**config.mk**
```make
export PLATFORM = asap7
export DESIGN_NAME = ysyx_22040895_ifu_pcgen
export DESIGN_NICKNAME = d
export VERILOG_FILES = /design/src/rtl/ysyx_22040895_ifu_pcgen_pkg.sv /design/src/rtl/ysyx_22040895_sync_fifo.sv /design/src/rtl/ysyx_22040895_ifu_pcgen.sv
export SDC_FILE = /design/constraint.sdc
export NUM_CORES = 1
export LEC_CHECK = 0
export ABC_AREA = 1
export BUFFER_PORTS_ARGS = -buffer_cell BUFx2_ASAP7_75t_R
export CAP_MARGIN = 15
export CORE_MARGIN = 1
export CORE_UTILIZATION = 53
export CORNER = TC
export CTS_CLUSTER_DIAMETER = 50
export DETAILED_ROUTE_END_ITERATION = 10
export PLACE_DENSITY = 0.83
export SLEW_MARGIN = 10
export SYNTH_ARGS = -nofsm -noshare
export SYNTH_HDL_FRONTEND = slang
export SYNTH_HIERARCHICAL = 1
export SYNTH_MINIMUM_KEEP_SIZE = 0
export SYNTH_SLANG_ARGS = --single-unit
```
**constraint.sdc**
```tcl
# times in ps, capacitances in fF
create_clock -name clk -period 350 [get_ports clk]
set_input_delay 35 -clock clk [delete_from_list [all_inputs] [get_ports clk]]
set_output_delay 35 -clock clk [all_outputs]
set_load 10 [all_outputs]
```
**src/rtl/ysyx_22040895_ifu_pcgen_pkg.sv**
```systemverilog
// rtl/ysyx_22040895_ifu_pcgen_pkg.sv - shared constants, queue-entry layout and FSM states for the PC generator
package ysyx_22040895_ifu_pcgen_pkg;

    localparam int          PKG_XLEN       = 64;
    localparam logic [63:0] PKG_RESET_PC   = 64'h0000_0000_8000_0000;
    localparam int          PKG_INST_BYTES = 4;
    localparam logic [31:0] INST_NOP       = 32'h0000_0013;

    // Instruction-queue entry packed as {pc, inst, misalign}; misalign is bit 0.
    localparam int ENT_MIS_BIT  = 0;
    localparam int ENT_INST_LSB = 1;
    localparam int ENT_PC_LSB   = 33;

    function automatic int ent_width(input int xlen);
        return xlen + 33;
    endfunction

    // RUN issues fetches; MIS_PEND waits to enqueue a misaligned marker; HALT waits for a redirect.
    typedef enum logic [1:0] {
        ST_RUN      = 2'd0,
        ST_MIS_PEND = 2'd1,
        ST_HALT     = 2'd2
    } pcgen_state_e;

endpackage

```
**src/rtl/ysyx_22040895_sync_fifo.sv**
```systemverilog
// rtl/ysyx_22040895_sync_fifo.sv - synchronous FIFO with flush; head presented combinationally
module ysyx_22040895_sync_fifo #(
    parameter int WIDTH = 8,
    parameter int DEPTH = 2,
    localparam int AW = $clog2(DEPTH),
    localparam int CW = AW + 1
) (
    input  logic             clk,
    input  logic             rst,
    input  logic             flush,
    input  logic             push,
    input  logic [WIDTH-1:0] push_data,
    input  logic             pop,
    output logic [WIDTH-1:0] head_data,
    output logic             empty,
    output logic             full,
    output logic [CW-1:0]    count
);

    logic [WIDTH-1:0] mem [DEPTH];
    logic [AW-1:0]    wr_ptr;
    logic [AW-1:0]    rd_ptr;
    logic             do_push;
    logic             do_pop;

    assign empty     = (count == '0);
    assign full      = (count == CW'(DEPTH));
    assign do_pop    = pop && !empty;
    // A push into a full FIFO is legal when the head leaves in the same cycle.
    assign do_push   = push && (!full || do_pop);
    assign head_data = mem[rd_ptr];

    // Pointer and occupancy tracking; flush empties the FIFO and wins over push/pop.
    always_ff @(posedge clk) begin
        if (rst || flush) begin
            wr_ptr <= '0;
            rd_ptr <= '0;
            count  <= '0;
        end else begin
            if (do_push) wr_ptr <= wr_ptr + 1'b1;
            if (do_pop)  rd_ptr <= rd_ptr + 1'b1;
            count <= count + CW'(do_push) - CW'(do_pop);
        end
    end

    // Storage write; contents need no reset because occupancy gates every read.
    always_ff @(posedge clk) begin
        if (do_push && !flush && !rst) begin
            mem[wr_ptr] <= push_data;
        end
    end

endmodule

```
**src/rtl/ysyx_22040895_ifu_pcgen.sv**
```systemverilog
// rtl/ysyx_22040895_ifu_pcgen.sv - PC generator and fetch front-end; optional YSYX_22040895_MISALIGN_CHK_EN
module ysyx_22040895_ifu_pcgen
    import ysyx_22040895_ifu_pcgen_pkg::*;
#(
    parameter int              XLEN       = PKG_XLEN,
    parameter logic [XLEN-1:0] RESET_PC   = XLEN'(PKG_RESET_PC),
    parameter int              INST_BYTES = PKG_INST_BYTES,
    parameter int              DEPTH      = 2
) (
    input  logic            clk,
    input  logic            rst,
    input  logic            redirect_valid,
    input  logic [XLEN-1:0] redirect_pc,
    input  logic            trap_valid,
    input  logic [XLEN-1:0] trap_pc,
    output logic            req_valid,
    output logic [XLEN-1:0] req_addr,
    input  logic            req_ready,
    input  logic            rsp_valid,
    input  logic [31:0]     rsp_inst,
    output logic            out_valid,
    output logic [XLEN-1:0] out_pc,
    output logic [31:0]     out_inst,
    output logic            out_misalign,
    input  logic            out_ready
);

    localparam int CW = $clog2(DEPTH) + 1;
    localparam int EW = ent_width(XLEN);

    pcgen_state_e    state;
    pcgen_state_e    state_nxt;
    logic [XLEN-1:0] pc;
    logic [CW-1:0]   outstanding;
    logic [CW-1:0]   kill_count;

    logic            redir_any;
    logic [XLEN-1:0] sel_pc;
    logic [XLEN-1:0] tgt_pc;
    logic            tgt_mis;
    logic [CW:0]     credit_used;
    logic            credit_ok;
    logic            req_accept;
    logic            rsp_take;
    logic            rsp_keep;
    logic            mark_push;

    logic            ifq_empty;
    logic            ifq_full;
    logic [CW-1:0]   ifq_count;
    logic [XLEN-1:0] ifq_head;

    logic            q_push;
    logic [EW-1:0]   q_push_data;
    logic [EW-1:0]   q_head;
    logic            q_empty;
    logic            q_full;
    logic [CW-1:0]   q_count;
    logic            unused_ok;

    assign redir_any = trap_valid | redirect_valid;
    assign sel_pc    = trap_valid ? trap_pc : redirect_pc;

`ifdef YSYX_22040895_MISALIGN_CHK_EN
    assign tgt_pc    = sel_pc;
    assign tgt_mis   = (sel_pc[1:0] != 2'b00);
    assign unused_ok = ^{ifq_empty, ifq_full, ifq_count};
`else
    assign tgt_pc    = {sel_pc[XLEN-1:2], 2'b00};
    assign tgt_mis   = 1'b0;
    assign unused_ok = ^{ifq_empty, ifq_full, ifq_count, sel_pc[1:0], q_head[ENT_MIS_BIT]};
`endif

    // Killed fetches still hold a credit until their response returns.
    assign credit_used = {1'b0, outstanding} + {1'b0, q_count};
    assign credit_ok   = (credit_used < (CW+1)'(DEPTH));
    assign req_addr    = pc;
    assign req_accept  = req_valid & req_ready;
    assign rsp_take    = rsp_valid & (outstanding != '0);
    assign rsp_keep    = rsp_take & (kill_count == '0);

    // Fetch state register.
    always_ff @(posedge clk) begin
        if (rst) state <= ST_RUN;
        else     state <= state_nxt;
    end

    // Next state, request enable and misaligned-marker push; a redirect always re-decides the state.
    always_comb begin
        state_nxt = state;
        req_valid = 1'b0;
        mark_push = 1'b0;
        case (state)
            ST_RUN:      req_valid = credit_ok && !rst;
            ST_MIS_PEND: begin
                mark_push = !q_full;
                if (!q_full) state_nxt = ST_HALT;
            end
            ST_HALT:     state_nxt = ST_HALT;
            default:     state_nxt = ST_RUN;
        endcase
        if (redir_any) state_nxt = tgt_mis ? ST_MIS_PEND : ST_RUN;
    end

    // PC, outstanding and kill bookkeeping; a request accepted alongside a redirect is born killed.
    always_ff @(posedge clk) begin
        if (rst) begin
            pc          <= RESET_PC;
            outstanding <= '0;
            kill_count  <= '0;
        end else begin
            outstanding <= outstanding + CW'(req_accept) - CW'(rsp_take);
            if (redir_any) begin
                kill_count <= outstanding - CW'(rsp_take) + CW'(req_accept);
            end else if (rsp_take && (kill_count != '0)) begin
                kill_count <= kill_count - 1'b1;
            end
            if (redir_any)       pc <= tgt_pc;
            else if (req_accept) pc <= pc + XLEN'(INST_BYTES);
        end
    end

`ifndef SYNTHESIS
    logic [15:0] sim_orphan_rsp_cnt;
    // Count responses that arrive with nothing outstanding (protocol errors) for waveform debug.
    always_ff @(posedge clk) begin
        if (rst)                                  sim_orphan_rsp_cnt <= '0;
        else if (rsp_valid && outstanding == '0)  sim_orphan_rsp_cnt <= sim_orphan_rsp_cnt + 1'b1;
    end
`endif

    ysyx_22040895_sync_fifo #(
        .WIDTH (XLEN),
        .DEPTH (DEPTH)
    ) u_inflight_fifo (
        .clk       (clk),
        .rst       (rst),
        .flush     (redir_any),
        .push      (req_accept & ~redir_any),
        .push_data (pc),
        .pop       (rsp_keep),
        .head_data (ifq_head),
        .empty     (ifq_empty),
        .full      (ifq_full),
        .count     (ifq_count)
    );

    assign q_push      = rsp_keep | mark_push;
    assign q_push_data = mark_push ? {pc, 32'h0, 1'b1} : {ifq_head, rsp_inst, 1'b0};

    ysyx_22040895_sync_fifo #(
        .WIDTH (EW),
        .DEPTH (DEPTH)
    ) u_inst_queue (
        .clk       (clk),
        .rst       (rst),
        .flush     (redir_any),
        .push      (q_push),
        .push_data (q_push_data),
        .pop       (out_valid & out_ready),
        .head_data (q_head),
        .empty     (q_empty),
        .full      (q_full),
        .count     (q_count)
    );

    assign out_valid = !q_empty && !rst;
    assign out_pc    = out_valid ? q_head[ENT_PC_LSB +: XLEN] : '0;
    assign out_inst  = out_valid ? q_head[ENT_INST_LSB +: 32] : '0;

`ifdef YSYX_22040895_MISALIGN_CHK_EN
    assign out_misalign = out_valid & q_head[ENT_MIS_BIT];
`else
    assign out_misalign = 1'b0;
`endif

endmodule

```
Word-level counts from Yosys, hierarchy flattened. Memories as Yosys holds them, arrays and structs flattened. A register that Yosys moved wholly into a read port is not among the register bits. Cells that the tools add are included.

Bits in writable memories: 322. Memories kept: 2. Output and inout port bits: 163. Flip-flop bits (word level): 78.

Memories: u_inst_queue.mem (words 2, width 97, read ports 1, clocked after memory_dff 1, wr ports 1, line ysyx_22040895_sync_fifo.sv:20) `logic [WIDTH-1:0] mem [DEPTH];`; u_inflight_fifo.mem (words 2, width 64, read ports 1, clocked after memory_dff 1, wr ports 1, line ysyx_22040895_sync_fifo.sv:20).

Magnitude comparators: 1. $add $sub $neg: 15. Bitwise logic cells: 9. Reduce and logical (&&, ||, !) cells: 30. Equality and inequality tests: 5. Multiplexer cells: 20.

Operators by type and width (number): $mux W64 (4); $mux W97 (1); $add A64 B3 Y64 const B (1); $mux W32 (1); $logic_and A1 B1 Y1 (11); $mux W1 (10); $add A2 B1 Y2 (4); $logic_not A2 Y1 (4); $reduce_bool A2 Y1 (4); $sub A2 B1 Y2 (4); $eq A2 B2 Y1 const B (3); $logic_not A1 Y1 (6); $mux W2 (3); $pmux W2 S3 (1); $and A1 B1 Y1 (5); $add A1 B1 Y1 const B (4); $add A2 B2 Y3 (1); $logic_or A1 B1 Y1 (3); $lt A3 B2 Y1 const B (1); $eq A2 B1 Y1 const B (1); $ne A2 B2 Y1 const B (1); $not A1 Y1 (2); $or A1 B1 Y1 (2); $reduce_and A2 Y1 (1); other kinds (2) (2).

Logic depth before layout (Yosys ltp). Gate-level depths: netlist of run 1.

Word-level depth: 11. Gate-level depth with buffers: 13. Gate-level depth less buffers: 10.

By module. The synthesis of run 1 kept the hierarchy.

By module, submodules not included: ysyx_22040895_sync_fifo (u_inst_queue) (seq. area each 58.028 um^2, cells an instance 985, instances 1, area an instance 123.288 um^2); ysyx_22040895_ifu_pcgen (seq. area each 19.246 um^2, cells an instance 1049, instances 1, area an instance 107.250 um^2); ysyx_22040895_sync_fifo (u_inflight_fifo) (seq. area each 38.783 um^2, cells an instance 660, instances 1, area an instance 93.035 um^2).

Worst setup path after synthesis of run 1. No wires, ideal clock.

Kind: input -> register. From: input port redirect_valid. To: memory u_inst_queue/mem[1][36] (netlist name). Arrival: 373.3 ps. Stages on the path: 12. Setup slack: -41.3 ps. Data required time: 332.0 ps. Cell sequence: BUFx3 NOR2x1 INVx1 BUFx2 BUFx2 NOR2x1 INVx1 NOR2x1 NAND2x1 BUFx3 BUFx2 OA21x2.

Word-level cells in the longest chain between the ends: 6.

RTL lines: from (decl) (line ysyx_22040895_ifu_pcgen.sv:12) `input logic redirect_valid,`; $or A1 B1 Y1 (line ysyx_22040895_ifu_pcgen.sv:61) `assign redir_any = trap_valid | redirect_valid;`; named net redir_any (line ysyx_22040895_ifu_pcgen.sv:37) `logic redir_any;`; $logic_not A1 Y1 (line ysyx_22040895_sync_fifo.sv:48) `if (do_push && !flush && !rst) begin`; $logic_and A1 B1 Y1 (2 in series) (line ysyx_22040895_sync_fifo.sv:48); $mux W1 (line ysyx_22040895_sync_fifo.sv:48); $mux W1 (not written as such) (line ysyx_22040895_sync_fifo.sv:49) `mem[wr_ptr] <= push_data;`; to (decl) (line ysyx_22040895_sync_fifo.sv:20).

The timed path passes the listed nets, and every way through them passes these cells.

==> results.md, run 1 <==
- Clock Sinks: roughly 400
- Hold Path Origin: trap_pc[33]
- Clock skew: about 10 ps
- HP Class: in2reg
- Routed via count: 24389
- Setup crit end kind: output pin
- Hold WS: 4.593 ps
- CTS tree: built
- CP arrival: between 300 and 400 ps
- Setup WS post-layout: -7.394 ps
- Initial core utilization: 0.5327
- Outcome: finished, violations left
- CP Class: reg2out
- Clock share of power: 0.269
- Final ANT Viol Nets: 0
- Routability Congestion: 0.6221
- Leading cell type in the layout, fill and taps excluded: BUFx2
- Layout Area Growth over Synthesis: 20.32%
- DP Cell Count: 3105
- Root Driver: BUFx8
- Fmax: 2798 MHz
- GRT Util Overall: 0.1251
- Ant. Diodes: 0
- WL/cell: about 2.3 µm
- Crit path required time: around 320 ps
- H-tree Lvls: 1
- Leakage: 0.4049 µW
- Final Instance Area: 387.8 µm²
- Clk slew on worst S/H paths: between 15 and 20 ps
- Synth Area per Inst: about 0.12 µm²
- Vias in the first global route: around 23000
- Core Region: approximately 610 µm²
- Rel. slew slack: 0.3456
- Detailed router's first-iteration violation count: 516
- Vias per cell: approximately 7.1
- Placed Area: approximately 350 µm²
- Pwr dens: ~9600 mW/mm²
- Maximum clock path buffer count: 3
- Core Util, Final: 0.6410
- Sw Share: 0.2916
- Final cell count without fillers: about 3400
- Post-Route WL: a little under 8000 µm
- Dpl hpwl: 5492 µm
- VDD IR-drop max: 3.849 mV
- CP max FO: 12
- Final count of hold timing violations: 0
- PortBufs: around 320
- Total gr overflow: 0
- # IOs: between 300 and 400
- Most frequent cells in the layout: 502 x BUFx2, 394 x DFFHQNx1, 372 x AO21x1
- Share of layout cells above drive strength 1: 0.3502
- Seq pwr share: 0.484
- # rows: just over 90
- RSZ-0062 raised after global routing: yes
- Max-slew violations: 0
- Syn Inst Count: roughly 2700
- Remaining DRCs: 0
- Net switching power: 1082 µW
- Failing checks: negative setup slack
- Worst r2r src: outstanding[1]
- Synthesized area: ~320 µm²
- Max Used Layer: M6
- WL M4: ~790 µm
- Layout net count: approximately 3400
- Synth warnings: 34
- Die H: approximately 27 µm
- Largest net degree at the start of global routing: a little under 70
- Chip width: about 27 µm
- Detailed-routing wirelength on M2: between 2000 and 3000 µm
- Worst slew pin tran: ~210 ps
- Crit share post-route: 1.021
- M3 routed WL: about 3800 µm
- Sum Neg Setup Slack: -138.6 ps
- Final setup violation count: 54
- Comb pwr share: 0.247
- Worst Setup Start Kind: flop
- Inserted Clock Buffers: 22
- DR pass1 iterations: 4
- Internal power: around 2600 µW
- Worst-skew pair later-pin latency: ~94 ps
- First-pass GRT wire length: about 12000 µm
- Min Tclk post-route: ~360 ps
- Die ar.: about 710 µm²
- Maxcap violations: 0
==> timing repair <==
item	in CTS	in global routing
setup buffers	5	5
pin swaps	2	5
endpoints found under the hold margin	130	2
cloned	2	2
resized for setup	116	213
endpoints found under the setup margin	97	321
hold buffers	268	2
==> power groups by stage <==
stage          Sequential [µW]  Combinational (µW)  Clock (µW)
3_3_place_gp              1840                 821           0
6_report                  1800                 918         998
2_1_floorplan             1830                 689           0
3_5_place_dp              1840                 834           0
5_1_grt                   1800                 958        1040
4_1_cts                   1800                 895        1000
==> per-layer routing <==
metal | up-vias | global-route usage
M7 | - | 0
M6 | 0 | 0
M5 | 2 | 0.02241
M4 | 233 | 0.02695
M3 | 1550 | 0.2604
M1 | 9678 | -
M2 | 12926 | 0.2976
==> final cells by class <==
cell class	count	area (µm²)
fillers	2714	217.2
multi-input cells	1833	179.5
flip-flops and latches	396	115.5
repair buffers	700	65.80
inverters	271	12.16
clock buffers	36	8.821
well taps	182	5.307
clock inverters	4	0.4082
tie cells	7	0.3062
==> per-stage QoR <==
stage / power (µW) / setup slack (ps)
after detailed placement: 2677 / 14.70
after global routing: 3799 / -19.59
after global placement: 2660 / 19.60
final: 3712 / -7.394
after floorplan: 2517 / -2.553
after CTS: 3692 / -14.37
==> critical path, stage by stage (launching register included) <==
cell	delay, ps
DFFHQNx3	83
BUFx12f	29
BUFx6f	27
NOR2x1	11
AO21x1	22
AND2x2	23
BUFx4f	26
==> sequential cells by signal, summed over array words and instances, names as in the netlist, 2 cells and up, named ones only <==
| name | cells |
|---|---|
| u_inst_queue/count | 2 |
| u_inflight_fifo/count | 2 |
| kill_count | 2 |
| req_addr | 62 |
| outstanding | 2 |
| u_inflight_fifo/mem | 128 |
| u_inst_queue/mem | 192 |
==> path summary, 6_finish.rpt <==
kind / end / slack, ps / cells after the start
setup / recovery: out_pc[15] / -7 / 6
hold / removal: req_addr[33] / 5 / 5
setup reg to reg: u_inst_queue/mem[1][22] / 9 / 11
hold reg to reg: u_inflight_fifo/mem[0][44] / 51 / 1
Note: power is estimated with default switching activity, not from simulation.
==> run 2: changes to the inputs <==
--- a/config.mk
+++ b/config.mk
@@ -17,6 +17,4 @@
 export SLEW_MARGIN = 10
 export SYNTH_ARGS = -nofsm -noshare
 export SYNTH_HDL_FRONTEND = slang
-export SYNTH_HIERARCHICAL = 1
-export SYNTH_MINIMUM_KEEP_SIZE = 0
 export SYNTH_SLANG_ARGS = --single-unit
==> run 2 against run 1 <==
Effect of this change: the flow still finishes with violations (negative setup slack); die area rose by 0.21%; largest cell class unchanged; area after synthesis grew 0.23%; cell count increased by 3.9%; first-iteration DRC count shrank 17%; sequential power fell by 9%; clock-buffer cell count decreased by 6; clock power shrank 4.5%; non-clock buffer count is 7 higher; register-to-register slack lost 12 ps.
==> results.md, run 2 <==
- GRT Util Overall: 0.1317 (+0.006527)
- Largest family of logic cells by synthesized area: simple AND/OR/NAND/NOR gates
- Count leader, synth: NAND2x1
- H-tree Lvls: 1 (unchanged)
- HP Class: in2reg
- Ys flop type: DFFHQNx1
- Setup crit end kind: output pin
- Post-Route WL: 8413 µm (+8.7%)
- Syn Inst Count: 2828 (+5.4%)
- Largest net degree at the start of global routing: 77 (+13%)
- Slowest stage delay, CP: 72 ps (-11 ps)
- Synthesized area: 323.0 µm² (+0.23%)
- WHS Endpoint: req_addr[33]
- Hold depth: 5 (unchanged)
- Detailed router's first-iteration violation count: 430 (-17%)
- Vias per cell: 7.225 (+1.6%)
- DP Cell Count: 3221 (+3.7%)
- Simple-Gate Fraction of Synth Area: 0.2776
- Top post-synthesis cells by area: DFFHQNx1 35%, NAND2x1 16%, OAI21x1 10%
- Tot Pwr: 3564 µW (-4.0%)
- Final cell count without fillers: 3563 (+3.9%)
- Dpl hpwl: 5497 µm (about the same)
- Register area share after synthesis: 0.3502
- # rows: 91 (unchanged)
- Cell family with most CP delay: buffers and inverters
- CP max FO: 8 (-4)
- Crit path cell chain: BUFx6f > BUFx12f > BUFx12f > NOR2x2 > AO21x1 > NAND2x1 > INVx1 > BUFx6f
- Worst-skew pair later-pin latency: 95 ps (about the same)
- CP Class: reg2out
- Hold Path Origin: trap_pc[33]
- Setup WS post-layout: -20.16 ps (-12.76 ps)
- Leading cell type in the layout, fill and taps excluded: NAND2x1
- Synth warnings: 1 (-97%)
- Crit path required time: 315 ps (about the same)
- Initial core utilization: 0.5340 (+0.001205)
- Share of layout cells above drive strength 1: 0.3259 (-0.02423)
- XOR/XNOR share of the synthesized area: 0.004965
- Routed via count: 25743 (+5.6%)
- Crit-path slowest cell: DFFHQNx3
- Top cells by count, synth: 574 x NAND2x1, 388 x DFFHQNx1, 382 x INVx1, 303 x AO21x1, 277 x OAI21x1
- Worst r2r src: u_inst_queue.count[0]
- Pwr dens: 8934 mW/mm² (-6.7%)
- Clock Sinks: 388 (-2.0%)
- # IOs: 330 (unchanged)
- Synth unique cells: 28
- Rel. slew slack: 0.2517 (-0.09383)
- Maximum clock path buffer count: 3 (unchanged)
- Post-synth top area share: 0.3502
- Biggest register: u_inst_queue.mem
- WL/cell: 2.361 µm (+4.6%)
- First-pass GRT wire length: 12220 µm (+4.8%)
- # fillers: 2717 (+0.11%)
- Crit share post-route: 1.058 (+0.03646)
- Worst R2R End: u_inst_queue.mem[0][6]
- DR pass1 iterations: 4 (unchanged)
- Reg2Reg Setup Slack: -3 ps (-12 ps)
- Final count of hold timing violations: 0 (unchanged)
- Synth area leader: DFFHQNx1
- Min Tclk post-route: 370.2 ps (+12.76 ps)
- Compound-gate portion of the synthesized area: 0.2697
- Most frequent cells in the layout: 505 x NAND2x1, 482 x BUFx2, 386 x DFFHQNx1
- Inserted Clock Buffers: 21 (-4.5%)
- Synth Area per Inst: 0.1142 µm² (-4.9%)
- Ant. Diodes: 0 (unchanged)
- Leakage: 0.4177 µW (+3.1%)
- Register area: 113.2 µm² (-2.0%)
- Ys async rst share: 0
- PortBufs: 320 (-0.62%)
- Failing checks: negative setup slack
- CP arrival: 335 ps (+13 ps)
- Fmax: 2702 MHz (-3.4%)
- Core Region: 605.0 µm² (unchanged)
- Post-synthesis adder-cell area fraction: 0
- Maxcap violations: 0 (unchanged)
- Footprint of the multi-input gates: 184.3 µm² (+2.7%)
- Root Driver: BUFx8
- Outcome: finished, violations left
- R2R cell count: 12 (+1)
- Pre-CTS WS: 14.84 ps (+0.1435 ps)
- Die ar.: 712.2 µm² (+0.21%)
- Clk slew on worst S/H paths: 21 ps (+3 ps)
- Routability Congestion: 0.6480 (+4.2%)
- Die H: 26.69 µm (+0.11%)
- Vias in the first global route: 23452 (+3.7%)
- Core Util, Final: 0.6593 (+0.01827)
- Chip width: 26.69 µm (+0.11%)
- Clock skew: 11.53 ps (+1.420 ps)
- WP buf/inv: 5 (+2)
- Total gr overflow: 0 (unchanged)
- Final ANT Viol Nets: 0 (unchanged)
- Flops & latches, synth: 388
- Final setup violation count: 94 (+74%)
- RSZ-0062 raised after global routing: yes
- Remaining DRCs: 0 (unchanged)
- Max-slew violations: 0 (unchanged)
- Layout net count: 3533 (+4.0%)
- CTS tree: built
- VDD IR-drop max: 4.553 mV (+18%)
- Layout Area Growth over Synthesis: 23.47%
- Worst slew pin tran: 239.4 ps (+30.02 ps)
- Worst Setup Start Kind: flop
- Max reg flops: 188 (-2.1%)
## run 2: cell count changes in the layout (fill, tap and decap cells not counted), sizes merged, moves of 8 or more
| cell | previous run | this run |
|---|---|---|
| NAND2 | 362 | 577 |
| AOI21 | 140 | 125 |
| OA21 | 152 | 127 |
| AND2 | 140 | 54 |
| AND3 | 108 | 16 |
| DFFHQN | 396 | 388 |
| INV | 275 | 389 |
| OAI21 | 154 | 277 |
| OR3 | 19 | 74 |
| AO21 | 372 | 303 |
| NOR2 | 354 | 275 |
## run 2: worst max-delay path by stage
stage / start / endpoint / slack (ps) / depth (start not counted)
finish: flop / out_pc[35] / -20 / 8
global route: flop / out_pc[33] / -31 / 8
CTS: flop / out_pc[47] / -17 / 8
detailed placement: outstanding[0] / u_inst_queue.mem[0][75] / 15 / 8
global placement: rst / u_inflight_fifo.mem[0][43] / 20 / 12
floorplan: u_inst_queue.count[0] / u_inflight_fifo.mem[1][13] / 10 / 9
## run 2: worst min-delay path, delay by kind of cell
family                 cells  cell delay [ps]
AND/OR/NAND/NOR            1               18
buffers and inverters      1               15
AO/OA/AOI/OAI              3               45
## run 2: final cells by class
| cell class | instances | area share |
|---|---|---|
| clock buffer | 30 | 0.01956 |
| clock inverter | 8 | 0.003034 |
| inverter | 383 | 0.04357 |
| multi-input combinational | 1860 | 0.4621 |
| sequential | 388 | 0.2838 |
| tap | 182 | 0.01331 |
| tie | 5 | 0.0005483 |
| timing repair buffer | 707 | 0.1741 |
## run 2: cells by family (layout without fill, tap and decap cells)
kind of cell,after synthesis,in the layout
flip-flops,388,388
AO/OA/AOI/OAI,838,838
AND/OR/NAND/NOR,1012,1012
other,1,5
XOR/XNOR,10,10
buffers and inverters,579,1128
## run 2: layer usage
layer	up-vias	share of wire	global-route usage	routed length (µm)
M7	-	0	0	0
M6	0	0	0	0
M5	2	0.034	0.02802	287
M4	253	0.12	0.02711	988
M3	1873	0.49	0.2723	4149
M2	13674	0.36	0.3118	2987
M1	9941	-	-	-
## run 2: through the flow
step / area (µm²) / TNS [ps] / hold slack [ps]
floorplan: 323.2 / 0 / 44.33
finish: 398.9 / -724.6 / 3.409
global route: 398.9 / -2042 / 0.4119
global placement: 346.6 / 0 / 51.02
detailed placement: 346.6 / 0 / 51.67
CTS: 383.7 / -919.8 / 0.01192
## run 2: what timing repair did
| item | in CTS | in global routing |
|---|---|---|
| resized for setup | 247 | 279 |
| cloned | 14 | 19 |
| hold buffers | 250 | 3 |
| pin swaps | 6 | 38 |
| setup endpoints to repair | 95 | 243 |
| hold endpoints to repair | 121 | 3 |
| setup buffers | 6 | 12 |
## run 2: power by group
group | switching, µW | internal (µW)
Clock | 474 | 480
Combinational | 571 | 396
Sequential | 77.4 | 1570
Total | 1120 | 2440
==> run 3: changes to the inputs <==
--- a/config.mk
+++ b/config.mk
@@ -6,7 +6,7 @@
 export NUM_CORES = 1
 export LEC_CHECK = 0
 export ABC_AREA = 1
-export BUFFER_PORTS_ARGS = -buffer_cell BUFx2_ASAP7_75t_R
+export BUFFER_PORTS_ARGS = -buffer_cell BUFx4_ASAP7_75t_R
 export CAP_MARGIN = 15
 export CORE_MARGIN = 1
 export CORE_UTILIZATION = 53
==> run 3 against run 2 <==
Effect of this change: the flow still finishes with violations (negative setup slack); sequential share of layout area increased by 0.82 points; worst setup slack gained 11 ps; global-route usage is 0.67 points lower; design area is 2.8% lower; combinational power is 4.8% lower; sequential power about the same; clock power is 9% higher.
==> results.md, run 3 (synthesis gave the netlist of run 2 again) <==
- Outcome: finished, violations left
- Failing checks: negative setup slack
- # fillers: 2836 (+4.4%)
- Slowest stage delay, CP: 79 ps (+7 ps)
- Final ANT Viol Nets: 0 (unchanged)
- Worst-skew pair later-pin latency: 99 ps (+4 ps)
- Gr busiest metal: M2
- Final setup violation count: 66 (-30%)
- Die ar.: 712.2 µm² (unchanged)
- Setup crit end kind: output pin
- Dpl hpwl: 5466 µm (-0.57%)
- Biggest register: u_inst_queue.mem
- Vias per cell: 7.115 (-1.5%)
- CP arrival: 324 ps (-11 ps)
- Total gr overflow: 0 (unchanged)
- VDD IR-drop max: 4.512 mV (-0.89%)
- Layout net count: 3402 (-3.7%)
- Inserted Clock Buffers: 22 (+4.8%)
- Core Region: 605.0 µm² (unchanged)
- HP Class: in2reg
- Worst Setup Start Kind: flop
- RSZ-0062 raised after global routing: yes
- M2 Resource Use GR: 0.3027 (-0.009099)
- GRT Util Overall: 0.1250 (-0.006717)
- Initial core utilization: 0.5340 (unchanged)
- CTS tree: built
- Clock Sinks: 388 (unchanged)
- M4 usage: 0.03240 (+0.005291)
- Remaining DRCs: 0 (unchanged)
- DR pass1 iterations: 4 (unchanged)
- Layout Area Growth over Synthesis: 20.00%
- Clock skew: 13.52 ps (+1.988 ps)
- CP Class: reg2out
- Cell family with most CP delay: buffers and inverters
- Most frequent cells in the layout: 569 x NAND2x1, 386 x DFFHQNx1, 354 x INVx1
- Root Driver: BUFx8
- Routability Congestion: 0.6573 (+1.4%)
- Share of layout cells above drive strength 1: 0.2648 (-0.06110)
- Crit-path slowest cell: DFFHQNx3
- Maximum clock path buffer count: 3 (unchanged)
- Max reg flops: 188 (unchanged)
- Maxcap violations: 0 (unchanged)
- Max-slew violations: 0 (unchanged)
- Min Tclk post-route: 358.9 ps (-11.26 ps)
- Fmax: 2786 MHz (+3.1%)
- Critical path depth: 7 (-1)
- PortBufs: 320 (unchanged)
- H-tree Lvls: 1 (unchanged)
- WP buf/inv: 4 (-1)
- Leakage: 0.3979 µW (-4.7%)
- # rows: 91 (unchanged)
- Core Util, Final: 0.6407 (-0.01856)
- First-pass GRT wire length: 11650 µm (-4.7%)
- Largest net degree at the start of global routing: 71 (-7.8%)
- Hold depth: 5 (unchanged)
- Crit path required time: 315 ps (about the same)
- Crit path cell chain: BUFx12f > BUFx16f > NOR2x2 > AO21x1 > NAND2x1 > INVx1 > BUFx6f
- Worst slew pin tran: 193.0 ps (-46.43 ps)
- Vias in the first global route: 22633 (-3.5%)
- Tot Pwr: 3611 µW (+1.3%)
- Clk slew on worst S/H paths: 21 ps (about the same)
- Ant. Diodes: 0 (unchanged)
- Setup WS post-layout: -8.899 ps (+11.26 ps)
- Leading cell type in the layout, fill and taps excluded: NAND2x1
- # IOs: 330 (unchanged)
- Pwr dens: 9315 mW/mm² (+4.3%)
- CP max FO: 15 (+7)
- WL/cell: 2.212 µm (-6.3%)
- Rel. slew slack: 0.3968 (+0.1451)
- Final count of hold timing violations: 0 (unchanged)
- Routed via count: 24427 (-5.1%)
- M3 usage: 0.2464 (-0.02592)
- Detailed router's first-iteration violation count: 404 (-6.0%)
- Crit share post-route: 1.025 (-0.03216)
- R2R cell count: 11 (-1)
- Die H: 26.69 µm (unchanged)
- Post-Route WL: 7595 µm (-9.7%)
- Chip width: 26.69 µm (unchanged)
## run 3: changes by cell type in the layout (fill, tap and decap cells not counted), moves of 18 or more
cell,delta
NAND2x1,+64
BUFx2,-329
AO21x1,+18
BUFx4,+225
AO21x2,-18
NAND2x2,-64
## run 3: final timing paths
| path | startpoint | end | slack [ps] |
|---|---|---|---|
| worst max-delay path | flop | out_inst[25] | -9 |
| worst max register to register | u_inst_queue.count[0] | u_inflight_fifo.mem[0][36] | 5 |
| worst min register to register | u_inflight_fifo.mem[1][52] | u_inflight_fifo.mem[1][52] | 51 |
| worst min-delay path | trap_pc[18] | req_addr[18] | 3 |
## run 3: per-stage QoR
step                hold WS (ps)  std cells  area (µm²)  setup TNS, ps  worst slack (ps)
finish                     3.126       3433       387.7         -232.6            -8.899
global route             -0.5131       3433       387.7          -1362            -21.19
CTS                       0.1128       3411       382.6         -165.3            -11.45
detailed placement         51.47       3220       356.0              0             8.840
global placement           51.09       3220       356.0              0             13.93
floorplan                  44.33       2832       323.2              0             10.44
## run 3: report_power, final
part	leakage (µW)	total [µW]	switching (µW)	internal, µW
Sequential	0.0855	1640	77.6	1570
Clock	0.0151	1040	482	562
Combinational	0.297	922	526	396
## run 3: layout make-up
cell class              count  area (µm²)  share of cell area
multi-input cells        1860       179.3              0.4625
inverters                 383       17.20             0.04438
clock buffers              35       9.185             0.02369
clock inverters             5       1.094            0.002821
tie cells                   5      0.2187           0.0005642
flip-flops and latches    388       113.2              0.2920
repair buffers            575       62.15              0.1603
well taps                 182       5.307             0.01369
## run 3: repair_timing
item                                    4_1_cts  5_1_grt
cloned                                        4        6
endpoints found under the setup margin       95      301
pin swaps                                     1        5
resized for setup                           185       79
hold buffers                                143        6
setup buffers                                 4       10
hold endpoints to repair                    115        8
## run 3: per-layer routing
layer  vias to the layer above  wire [µm]
M7                           -          0
M1                        9680          -
M4                         223        885
M3                        1526       3587
M2                       12998       2856
M5                           0        266
M6                           0          0
## run 3: worst register-to-register path, delay by kind of cell, from the launching register on
family	cells	stage delay, ps
AND/OR/NAND/NOR	7	179
flip-flops	1	58
buffers and inverters	3	72
AO/OA/AOI/OAI	1	18
